[src/rtl/change_dispenser_ctrl.sv]
// Change dispenser controller: greedily pays out a requested amount one coin at a
// time from four per-denomination stocks (10/20/50/100), with a hopper ack timeout.
module change_dispenser_ctrl #(
  parameter int DEPTH   = 15,
  parameter int TIMEOUT = 8
) (
  input  logic       clk,
  input  logic       rst_n,
  input  logic       req_valid,
  input  logic [7:0] req_amount,
  output logic       req_ready,
  input  logic       refill,
  output logic       eject_valid,
  output logic [1:0] eject_coin,
  input  logic       eject_ack,
  output logic       done,
  output logic [7:0] shortfall,
  output logic       fault,
  output logic [3:0] empty,
  output logic       busy,
  output logic [1:0] o_dbg_state
);

  localparam int TW = $clog2(TIMEOUT + 1);

  typedef enum logic [1:0] {
    IDLE   = 2'd0,
    SELECT = 2'd1,
    EJECT  = 2'd2,
    DONE   = 2'd3
  } state_t;

  state_t          r_state;
  state_t          w_next;
  logic [3:0]      r_cnt [4];
  logic [7:0]      r_remaining;
  logic [1:0]      r_coin;
  logic [TW-1:0]   r_tmo;
  logic            r_fault;
  logic            w_sel_valid;
  logic [1:0]      w_sel_coin;
  logic            w_tmo_hit;

  function automatic logic [7:0] coin_value(input logic [1:0] c);
    case (c)
      2'd0:    return 8'd10;
      2'd1:    return 8'd20;
      2'd2:    return 8'd50;
      default: return 8'd100;
    endcase
  endfunction

  // Handshakes: a request is taken on req_valid && req_ready at a rising edge; a
  // coin is taken on eject_valid && eject_ack at a rising edge (same-cycle ack ok).

  always_comb begin
    w_sel_valid = 1'b0;
    w_sel_coin  = 2'd0;
    if (r_remaining >= 8'd100 && r_cnt[3] != 4'd0) begin
      w_sel_valid = 1'b1;
      w_sel_coin  = 2'd3;
    end else if (r_remaining >= 8'd50 && r_cnt[2] != 4'd0) begin
      w_sel_valid = 1'b1;
      w_sel_coin  = 2'd2;
    end else if (r_remaining >= 8'd20 && r_cnt[1] != 4'd0) begin
      w_sel_valid = 1'b1;
      w_sel_coin  = 2'd1;
    end else if (r_remaining >= 8'd10 && r_cnt[0] != 4'd0) begin
      w_sel_valid = 1'b1;
      w_sel_coin  = 2'd0;
    end
  end

  assign w_tmo_hit = (r_tmo == TW'(TIMEOUT - 1));

  always_ff @(posedge clk) begin
    if (!rst_n) r_state <= IDLE;
    else        r_state <= w_next;
  end

  always_comb begin
    w_next = r_state;
    case (r_state)
      IDLE:    if (req_valid && !refill) w_next = SELECT;
      SELECT:  w_next = w_sel_valid ? EJECT : DONE;
      EJECT:   if (eject_ack) w_next = SELECT;
               else if (w_tmo_hit) w_next = DONE;
      default: w_next = IDLE;
    endcase
  end

  always_comb begin
    req_ready   = (r_state == IDLE) && !refill;
    eject_valid = (r_state == EJECT);
    eject_coin  = (r_state == EJECT) ? r_coin : 2'd0;
    done        = (r_state == DONE);
    shortfall   = (r_state == DONE) ? r_remaining : 8'd0;
    fault       = (r_state == DONE) && r_fault;
    busy        = (r_state != IDLE);
    o_dbg_state = r_state;
  end

  always_comb begin
    for (int i = 0; i < 4; i++) empty[i] = (r_cnt[i] == 4'd0);
  end

  always_ff @(posedge clk) begin
    if (!rst_n) begin
      for (int i = 0; i < 4; i++) r_cnt[i] <= 4'(DEPTH);
      r_remaining <= 8'd0;
      r_coin      <= 2'd0;
      r_tmo       <= '0;
      r_fault     <= 1'b0;
    end else begin
      case (r_state)
        IDLE: begin
          r_fault <= 1'b0;
          if (refill) begin
            for (int i = 0; i < 4; i++) r_cnt[i] <= 4'(DEPTH);
          end else if (req_valid) begin
            r_remaining <= req_amount;
          end
        end
        SELECT: begin
          r_tmo <= '0;
          if (w_sel_valid) r_coin <= w_sel_coin;
        end
        EJECT: begin
          // A timed-out coin is treated as never delivered: stock and amount stay put.
          if (eject_ack) begin
            r_remaining   <= r_remaining - coin_value(r_coin);
            r_cnt[r_coin] <= r_cnt[r_coin] - 4'd1;
          end else if (w_tmo_hit) begin
            r_fault <= 1'b1;
          end else begin
            r_tmo <= r_tmo + 1'b1;
          end
        end
        default: ;
      endcase
    end
  end

endmodule

[config.mk]
export PLATFORM = asap7
export DESIGN_NAME = change_dispenser_ctrl
export DESIGN_NICKNAME = d
export VERILOG_FILES = /design/src/rtl/change_dispenser_ctrl.sv
export SDC_FILE = /design/constraint.sdc
export NUM_CORES = 1
export LEC_CHECK = 0
export BUFFER_PORTS_ARGS = -buffer_cell BUFx3_ASAP7_75t_R
export CORE_MARGIN = 1
export CORE_UTILIZATION = 58
export CORNER = TC
export DETAILED_ROUTE_END_ITERATION = 16
export GPL_TIMING_DRIVEN = 0
export PLACE_DENSITY = 0.93
export SYNTH_ARGS = -nofsm -noshare
export SYNTH_HDL_FRONTEND = slang
export SYNTH_SLANG_ARGS = --single-unit
[constraint.sdc]
# times in ps, capacitances in fF
create_clock -name clk -period 450 [get_ports clk]
set_input_delay 67.5 -clock clk [delete_from_list [all_inputs] [get_ports clk]]
set_output_delay 67.5 -clock clk [all_outputs]
set_load 2 [all_outputs]
==> flow_summary_export.csv, run 1 <==
group,metric,value,unit
grt,grt_pass1_vias,2327,
floorplan,initial_core_util,0.612,
detailed_routing,drc,0,
detailed_routing,vias_per_cell,7.27,
critical_path,timing.rr.end,"r_cnt[0][0]",
floorplan,die_h,9.63,um
synthesis,synth_xor_area_frac,0.0428,
timing,min_period,336,ps
floorplan,dieArea,92.7,sq um
floorplan,num_rows,27,
synthesis,synthAdderAreaFrac,0,
min_path,min_path_type,"in2reg",
grt,grt_max_degree,13,
power,power_density,6340,nW/um^2
synthesis,synthTopCellsByArea,"DFFHQNx1 30%, AOI22x1 6.9%, AND3x1 6.5%",
timing,hold_violations,0,
cells_and_area,final_util,0.707,
clock_network,clk-insertion-delay-late,55,ps
critical_path,arrival,268,ps
grt,grt.overflow.total,0,
clock_network,cts_setup_buffers,0,
min_path,hold_path_end,"r_remaining[0]",
critical_path,reg2reg_slack,171,ps
grt,grt_pass1_wl,1070,um
synthesis,synthArstFlopShare,0,
detailed_routing,first_pass_iters,4,
detailed_routing,drt_iter0_drc,52,
critical_path,cp_max_fo,10,
synthesis,ys_seq_elements,35,
cells_and_area,area_growth,15.4,%
floorplan,fp.coreArea,55.1,sq um
critical_path,required,383,ps
synthesis,syn-num-nets,286,
synthesis,synth_common_cells,"35 x DFFHQNx1, 25 x AND3x1, 25 x INVx1",
timing,maxSlewHeadroom,0.735,
clock_network,cts-root-buf,"BUFx2",
floorplan,die_w,9.63,um
timing,tightest_slew,84.7,ps
place,place_congestion,0.548,
synthesis,ys_warn_count,1,
min_path,whs_path_depth,2,
synthesis,yosysMostFrequentCell,"DFFHQNx1",
synthesis,ys_seq_area_frac,0.303,
synthesis,yosys.area.top_type,"DFFHQNx1",
synthesis,netlist_instances,273,
run_status,status,"finished, final reports clean",
cells_and_area,antenna_cells,0,
timing,max_freq,2.98,GHz
cells_and_area,drive_above_1_share,0.379,
synthesis,syn_avg_cell_area,0.124,sq um
detailed_routing,ant_nets,0,
power,ir_worst_vdd,1.46,mV
detailed_routing,wl_per_cell,1.79,um
critical_path,crit_path_start_kind,"flop",
synthesis,ys.flop_type,"DFFHQNx1",
timing,post-route-period-util,0.746,
clock_network,cts.reportedPaths.clkPinSlew,37,ps
synthesis,synth_compound_area_frac,0.262,
cells_and_area,final_cells,368,
critical_path,r2r-start,"o_dbg_state[1]",
cells_and_area,n_fill_cell,271,
clock_network,cts_sinks,35,
synthesis,syn_area,33.7,sq um
timing,drv_slew,0,
clock_network,cts_made_buffers,5,
cells_and_area,regArea,10.2,sq um
place,dp.cells,360,
min_path,min_from,"req_amount[0]",
detailed_routing,wl,658,um
clock_network,cts_tree,"built",
synthesis,synth-simple-area-share,0.284,
timing,skew,4.94,ps
synthesis,yosysUniqueCellTypes,34,
floorplan,io_pins,34,
critical_path,rr_worst_depth,9,
place,port-buffer-count,33,
critical_path,endpoint_kind,"output pin",
timing,setup_viol_count_final,0,
synthesis,synth_top_area_share,0.303,
power,p_leak,0.0396,uW
timing,rsz0062_at_grt,"false",
critical_path,critical_path_class,"reg2out",
grt,grt_usage,0.0914,
clock_network,cts-hold-fix-buffers,0,
clock_network,cts_max_level,2,
cells_and_area,multi_input_area,19.9,sq um
cells_and_area,nets,326,
timing,setup_tns,0,ps
job,cap_violations,0,
place,dp_hpwl,503,um
synthesis,synth_comb_area_leader,"simple AND/OR/NAND/NOR gates",
clock_network,ctsResizeCount,0,
detailed_routing,vias,2676,
clock_network,cts_buffer_depth,2,
## logic make-up (layout without fill, tap and decap cells)
| kind of cell | count (synthesis) | after routing |
|---|---|---|
| and+or+nand+nor | 103 | 103 |
| DFF | 35 | 35 |
| AOI/OAI and AO/OA | 76 | 76 |
| buffers and inverters | 50 | 91 |
| xor gates and xnor gates | 9 | 9 |
## sequential cells by signal, indices dropped and copies added (netlist names), named ones only
signal       flops
r_cnt           16
r_remaining      8
r_tmo            4
o_dbg_state      2
r_coin           2
r_fault          1
## through the flow
stage	hold slack [ps]	setup WS, ps	total power (uW)	instance area (sq um)
6_report	37.5	114	247	38.9
5_1_grt	33.3	108	253	38.9
4_1_cts	36.6	116	247	38.9
3_5_place_dp	56.0	177	193	38.2
3_3_place_gp	55.6	181	192	38.2
2_1_floorplan	53.8	189	180	33.7
## area by class of cell
cell class              count  area share
plain buffers              21      0.0577
flip-flops and latches     35       0.262
clock inverters             2     0.00449
well taps                  54      0.0404
multi-input cells         188       0.511
inverters                  29      0.0359
clock buffers               6      0.0146
repair buffers             33      0.0741
## where the power goes
| group | internal, uW | switching [uW] | total (uW) |
|---|---|---|---|
| Combinational | 41.9 | 47.1 | 89.1 |
| Sequential | 97.5 | 2.99 | 100 |
| Clock | 22.9 | 34.4 | 57.3 |
| Total | 162 | 84.5 | 247 |
## worst max-delay path by stage
stage	startpoint	endpoint	slack, ps	depth (start not counted)
2_1_floorplan	o_dbg_state[0]	r_tmo[1]	189	7
3_3_place_gp	o_dbg_state[0]	r_tmo[1]	181	7
3_5_place_dp	o_dbg_state[0]	r_tmo[1]	177	7
4_1_cts	o_dbg_state[0]	shortfall[7]	116	5
5_1_grt	o_dbg_state[0]	shortfall[7]	108	5
6_report	o_dbg_state[0]	shortfall[7]	114	5
## layer usage
metal,part of all wire,wire length [um],GRT usage,vias to the layer above
M6,0,0,0,0
M3,0.48,313,0.172,224
M2,0.36,239,0.217,1400
M7,0,0,0,-
M5,0.029,19,0.0260,0
M1,-,-,-,1029
M4,0.13,85,0.0317,23
## critical path, cell delays in order (launching register included)
cell and delay, ps:
DFFHQNx1 68, BUFx3 35, OR2x2 25, BUFx2 39, NOR2x1 19, BUFx3 24
## placed cells by master, fill, tap and decap left out, drive strengths merged, types with 2 or more instances in the layout
master  count
INV        31
AOI22      16
DFFHQN     35
AOI21       8
OA21       13
OR4         2
NAND2      19
OR2         5
NOR2       20
OAI21       2
AND3       25
AND2        6
OA211      14
AND4       11
XOR2        2
AO21       18
OR3        13
XNOR2       7
BUF        60
(Power assumes the default switching activity.)
==> inputs of run 2 (changes only) <==
- ABC_AREA: unset -> 1
- CORE_UTILIZATION: 58 -> 52
- PLACE_DENSITY: 0.93 -> 0.89
- clock period: 450 -> 288 ps (I/O delays scaled with it)
==> flow_summary_export.csv, run 2 <==
group,metric,value,unit
run_status,status,"finished, final reports clean",
synthesis,ys_seq_area_frac,0.314,
min_path,min_path_type,"in2reg",
power,power_density,12100,nW/um^2
place,dp_hpwl,484,um
cells_and_area,final_common_cell,"BUFx3",
timing,setup_tns,0,ps
synthesis,ys_seq_elements,35,
clock_network,cts-hold-fix-buffers,0,
cells_and_area,largest_reg_flops,16,
synthesis,syn_area,32.5,sq um
critical_path,crit_path_cell_trace,"INVx1, AO21x1, AO21x1, NAND2x2, NOR2x2, NAND2x1, XOR2x2, AOI22x1",
timing,maxSlewHeadroom,0.763,
grt,grt.overflow.total,0,
detailed_routing,drt_iter0_drc,60,
cells_and_area,regMostFlops,"r_cnt",
synthesis,synth_common_cells,"35 x DFFHQNx1, 30 x AO21x1, 28 x INVx1",
synthesis,ys.flop_type,"DFFHQNx1",
floorplan,fp.coreArea,61.7,sq um
grt,grt_pass1_wl,1010,um
timing,skew,5.39,ps
synthesis,synth_top_area_share,0.314,
synthesis,ys_warn_count,1,
critical_path,cp_common_cell,"AO21x1",
timing,rsz0062_at_grt,"false",
place,port-buffer-count,33,
floorplan,die_w,9.91,um
detailed_routing,drc,0,
clock_network,cts_made_buffers,5,
cells_and_area,antenna_cells,0,
detailed_routing,wl,609,um
clock_network,cts.reportedPaths.clkPinSlew,33,ps
critical_path,cp_max_fo,6,
clock_network,clk-insertion-delay-late,53,ps
floorplan,dieArea,98.2,sq um
timing,post-route-period-util,0.959,
cells_and_area,drive_above_1_share,0.358,
power,p_leak,0.0363,uW
synthesis,synthArstFlopShare,0,
clock_network,cts_tree,"built",
grt,grt_usage,0.0796,
timing,max_freq,3.62,GHz
detailed_routing,vias,2428,
floorplan,die_h,9.91,um
critical_path,cp_top_family,"compound AO/OA/AOI/OAI gates",
detailed_routing,vias_per_cell,6.74,
critical_path,required,325,ps
synthesis,netlist_instances,262,
floorplan,io_pins,34,
synthesis,syn-num-nets,275,
cells_and_area,layout_common_cells,"37 x BUFx3, 35 x DFFHQNx1, 30 x AO21x1",
cells_and_area,area_growth,16.4,%
timing,min_period,276,ps
timing,hold_violations,0,
synthesis,yosysMostFrequentCell,"DFFHQNx1",
critical_path,crit_path_start_kind,"flop",
cells_and_area,final_util,0.613,
cells_and_area,nets,315,
min_path,min_from,"req_amount[0]",
clock_network,cts-root-buf,"BUFx2",
grt,grt_pass1_vias,2250,
critical_path,critical_path_class,"reg2reg",
detailed_routing,first_pass_iters,2,
critical_path,timing.critical_path.buf_inv,1,
critical_path,critical_path.max_stage_delay,69,ps
synthesis,yosysUniqueCellTypes,33,
synthesis,syn_avg_cell_area,0.124,sq um
critical_path,endpoint_kind,"flop",
timing,tightest_slew,75.9,ps
place,place_congestion,0.544,
detailed_routing,wl_per_cell,1.69,um
timing,setup_viol_count_final,0,
clock_network,cts_buffer_depth,2,
clock_network,cts_sinks,35,
critical_path,slowest_stage,"DFFHQNx1",
floorplan,initial_core_util,0.527,
synthesis,yosys.area.top_type,"DFFHQNx1",
grt,grt_max_degree,11,
power,ir_worst_vdd,2.56,mV
clock_network,cts_setup_buffers,0,
job,cap_violations,0,
critical_path,arrival,313,ps
clock_network,cts_max_level,2,
detailed_routing,ant_nets,0,
cells_and_area,reg_top3,"r_cnt x16, r_remaining x8, r_tmo x4",
floorplan,num_rows,29,
synthesis,synthTopCellsByArea,"DFFHQNx1 31%, AO21x1 8.1%, AOI22x1 7.2%",
timing,drv_slew,0,
run 2: changes by cell type after synthesis, moves of 7 or more:
cell | before | now
XNOR2x2 | 7 | 0
AND2x2 | 6 | 21
OR3x1 | 13 | 3
AO21x1 | 18 | 30
AOI21x1 | 8 | 18
OAI21x1 | 2 | 11
AND4x1 | 11 | 4
AND3x1 | 25 | 13
OA21x2 | 13 | 6
OA211x2 | 14 | 6
run 2: cells by family (layout without fill, tap and decap cells):
kind of cell	Yosys count	count (layout)	share of synthesized area
AO/OA/AOI/OAI	90	90	0.309
flip-flops	35	35	0.314
adder cells (fa/ha/maj)	2	2	0.00806
buffers and inverters	43	83	0.0789
XOR/XNOR	10	10	0.0502
AND/OR/NAND/NOR	82	82	0.240
run 2: final cells by class:
type                    count  area (sq um)
plain buffers              10         0.977
clock buffers               7         0.685
fillers                   307          23.9
inverters                  33          1.59
multi-input cells         184          19.8
flip-flops and latches     35          10.2
well taps                  58          1.69
repair buffers             33          2.89
run 2: per-stage QoR:
step	hold slack [ps]	cell area, sq um	total power (uW)	instances	setup WS [ps]
2_1_floorplan	52.2	32.5	351	262	31.1
3_3_place_gp	56.0	37.1	375	353	18.6
3_5_place_dp	56.3	37.1	377	353	15.6
4_1_cts	5.93	37.8	458	360	1.99
5_1_grt	3.71	37.9	472	360	3.88
6_report	6.36	37.9	458	360	11.9
run 2: what timing repair did:
item                                   in CTS  in global routing
gates resized for setup                     0                  1
setup endpoints to repair                   0                  9
endpoints found under the hold margin       0                  0
run 2: per-layer routing:
| metal | up-vias | GRT usage | routed length, um |
|---|---|---|---|
| M7 | - | 0 | 0 |
| M6 | 0 | 0 | 0 |
| M5 | 0 | 0.0186 | 13 |
| M4 | 20 | 0.0323 | 72 |
| M3 | 150 | 0.163 | 312 |
| M2 | 1295 | 0.173 | 210 |
| M1 | 963 | - | - |
run 2: final timing paths:
check | cells after the start | slack, ps | to
max | 8 | 12 | r_cnt[0][3]
min | 2 | 6 | r_remaining[0]
max reg2reg | 8 | 12 | r_cnt[0][3]
min reg2reg | 1 | 56 | r_cnt[3][0]
run 2: where the power goes:
group | switching [uW] | internal (uW) | leakage (uW)
sequential | 8.74 | 158 | 0.00761
combinational | 119 | 86.9 | 0.0279
clock | 46.6 | 38.5 | 0.000784
==> inputs of run 3 (changes only) <==
--- a/config.mk
+++ b/config.mk
@@ -9,4 +9,6 @@
 export BUFFER_PORTS_ARGS = -buffer_cell BUFx3_ASAP7_75t_R
+export CELL_PAD_IN_SITES_DETAIL_PLACEMENT = 1
+export CELL_PAD_IN_SITES_GLOBAL_PLACEMENT = 1
 export CORE_MARGIN = 1
-export CORE_UTILIZATION = 52
+export CORE_UTILIZATION = 41
 export CORNER = TC
@@ -14,3 +16,3 @@
 export GPL_TIMING_DRIVEN = 0
-export PLACE_DENSITY = 0.89
+export PLACE_DENSITY = 0.9
 export SYNTH_ARGS = -nofsm -noshare
==> constraint.sdc (replaced) <==
# times in ps, capacitances in fF
create_clock -name clk -period 288 [get_ports clk]
set_input_delay 28.8 -clock clk [delete_from_list [all_inputs] [get_ports clk]]
set_output_delay 28.8 -clock clk [all_outputs]
set_load 2 [all_outputs]
==> flow_summary_export.csv, run 3 (synthesis results as in run 2) <==
group,metric,value,unit
job,cap_violations,0,
clock_network,cts.reportedPaths.clkPinSlew,37,ps
cells_and_area,reg_top3,"r_cnt x16, r_remaining x8, r_tmo x4",
timing,drv_slew,0,
floorplan,initial_core_util,0.425,
detailed_routing,drt_iter0_drc,66,
cells_and_area,layout_common_cells,"38 x BUFx3, 35 x DFFHQNx1, 30 x AO21x1",
power,internal_power,285,uW
floorplan,die_w,10.9,um
power,p_leak,0.0367,uW
timing,setup_tns,0,ps
floorplan,die_h,10.9,um
power,p_clk_frac,0.190,
detailed_routing,vias_per_cell,6.47,
power,ir_worst_vdd,2.45,mV
power,pwr-share-seq,0.359,
floorplan,fp.coreArea,76.5,sq um
detailed_routing,vias,2408,
cells_and_area,final_util,0.502,
cells_and_area,drive_above_1_share,0.367,
grt,grt_usage,0.0708,
timing,rsz0062_at_grt,"false",
critical_path,endpoint_kind,"output pin",
timing,post-route-period-util,0.954,
clock_network,clk-insertion-delay-late,55,ps
floorplan,dieArea,119,sq um
cells_and_area,regMostFlops,"r_cnt",
clock_network,ctsResizeCount,0,
min_path,min_path_type,"in2reg",
floorplan,io_pins,34,
place,port-buffer-count,33,
timing,tightest_slew,75.3,ps
critical_path,arrival,246,ps
clock_network,cts_max_level,2,
power,combinationalPowerShare,0.450,
floorplan,num_rows,32,
detailed_routing,drc,0,
cells_and_area,n_fill_cell,536,
clock_network,cts_tree,"built",
detailed_routing,wl,687,um
cells_and_area,nets,320,
detailed_routing,first_pass_iters,5,
place,dp_hpwl,535,um
cells_and_area,largest_reg_flops,16,
detailed_routing,wl_per_cell,1.85,um
clock_network,cts_made_buffers,5,
critical_path,crit_path_start_kind,"flop",
clock_network,cts-root-buf,"BUFx2",
detailed_routing,ant_nets,0,
grt,grt_max_degree,11,
critical_path,critical_path_class,"reg2out",
clock_network,cts_sinks,35,
grt,grt_pass1_wl,1100,um
timing,maxSlewHeadroom,0.765,
cells_and_area,final_common_cell,"BUFx3",
power,switching_power,178,uW
place,place_congestion,0.552,
grt,grt_pass1_vias,2354,
critical_path,cp_max_fo,10,
timing,hold_violations,0,
timing,min_period,275,ps
timing,max_freq,3.64,GHz
cells_and_area,area_growth,18.0,%
clock_network,cts_buffer_depth,2,
cells_and_area,antenna_cells,0,
timing,skew,7.32,ps
power,power_density,12100,nW/um^2
power,switching_share,0.384,
critical_path,required,259,ps
timing,setup_viol_count_final,0,
run_status,status,"finished, final reports clean",
grt,grt.overflow.total,0,
-- run 3: changes by cell type in the layout (fill, tap and decap cells not counted), sizes merged --
cell	before	now
BUF	50	56
-- run 3: area by class of cell --
| cell class | count | area [sq um] | share of cell area |
|---|---|---|---|
| Multi-Input combinational cell | 184 | 19.8 | 0.515 |
| Sequential cell | 35 | 10.2 | 0.266 |
| Timing Repair Buffer | 38 | 3.27 | 0.0851 |
| Tap cell | 64 | 1.87 | 0.0486 |
| Inverter | 33 | 1.59 | 0.0414 |
| Buffer | 10 | 0.977 | 0.0254 |
| Clock buffer | 8 | 0.714 | 0.0186 |
-- run 3: power by group through the flow --
stage / Sequential, uW / Clock (uW) / Combinational [uW]
3_5_place_dp: 173 / 0 / 206
5_1_grt: 167 / 92.6 / 217
4_1_cts: 167 / 88.9 / 207
2_1_floorplan: 172 / 0 / 179
6_report: 166 / 88.2 / 208
3_3_place_gp: 173 / 0 / 203
-- run 3: final timing paths --
path | startpoint | slack [ps] | cells after the start | to
worst max register to register | flop | 15 | 9 | r_cnt[2][3]
worst max-delay path | o_dbg_state[0] | 13 | 4 | shortfall[5]
worst min-delay path | req_amount[4] | 4 | 4 | r_remaining[4]
worst min register to register | r_cnt[3][0] | 57 | 1 | r_cnt[3][0]
-- run 3: worst max-delay path, stage by stage (launching register included) --
cell	delay, ps
DFFHQNx1	63
BUFx3	32
NOR2x1	42
AND2x2	34
BUFx3	19
-- run 3: what timing repair did --
action	CTS	global route
hold buffers	3	1
endpoints found under the setup margin	0	4
setup buffers	0	1
endpoints found under the hold margin	3	1
-- run 3: layer usage --
layer / global-route usage / wire length (um)
M2: 0.151 / 268
M5: 0.0208 / 16
M6: 0 / 0
M4: 0.0267 / 55
M7: 0 / 0
M3: 0.145 / 346
-- run 3: stage by stage --
| step | std cells | power (uW) | worst slack, ps | cell area (sq um) | hold slack, ps |
|---|---|---|---|---|---|
| global route | 372 | 477 | 4.00 | 38.4 | 2.60 |
| detailed placement | 359 | 379 | 10.8 | 37.3 | 55.3 |
| CTS | 370 | 463 | 7.18 | 38.2 | 1.25 |
| global placement | 359 | 377 | 14.4 | 37.3 | 54.9 |
| finish | 372 | 463 | 13.2 | 38.4 | 4.28 |
| floorplan | 262 | 351 | 31.1 | 32.5 | 37.8 |
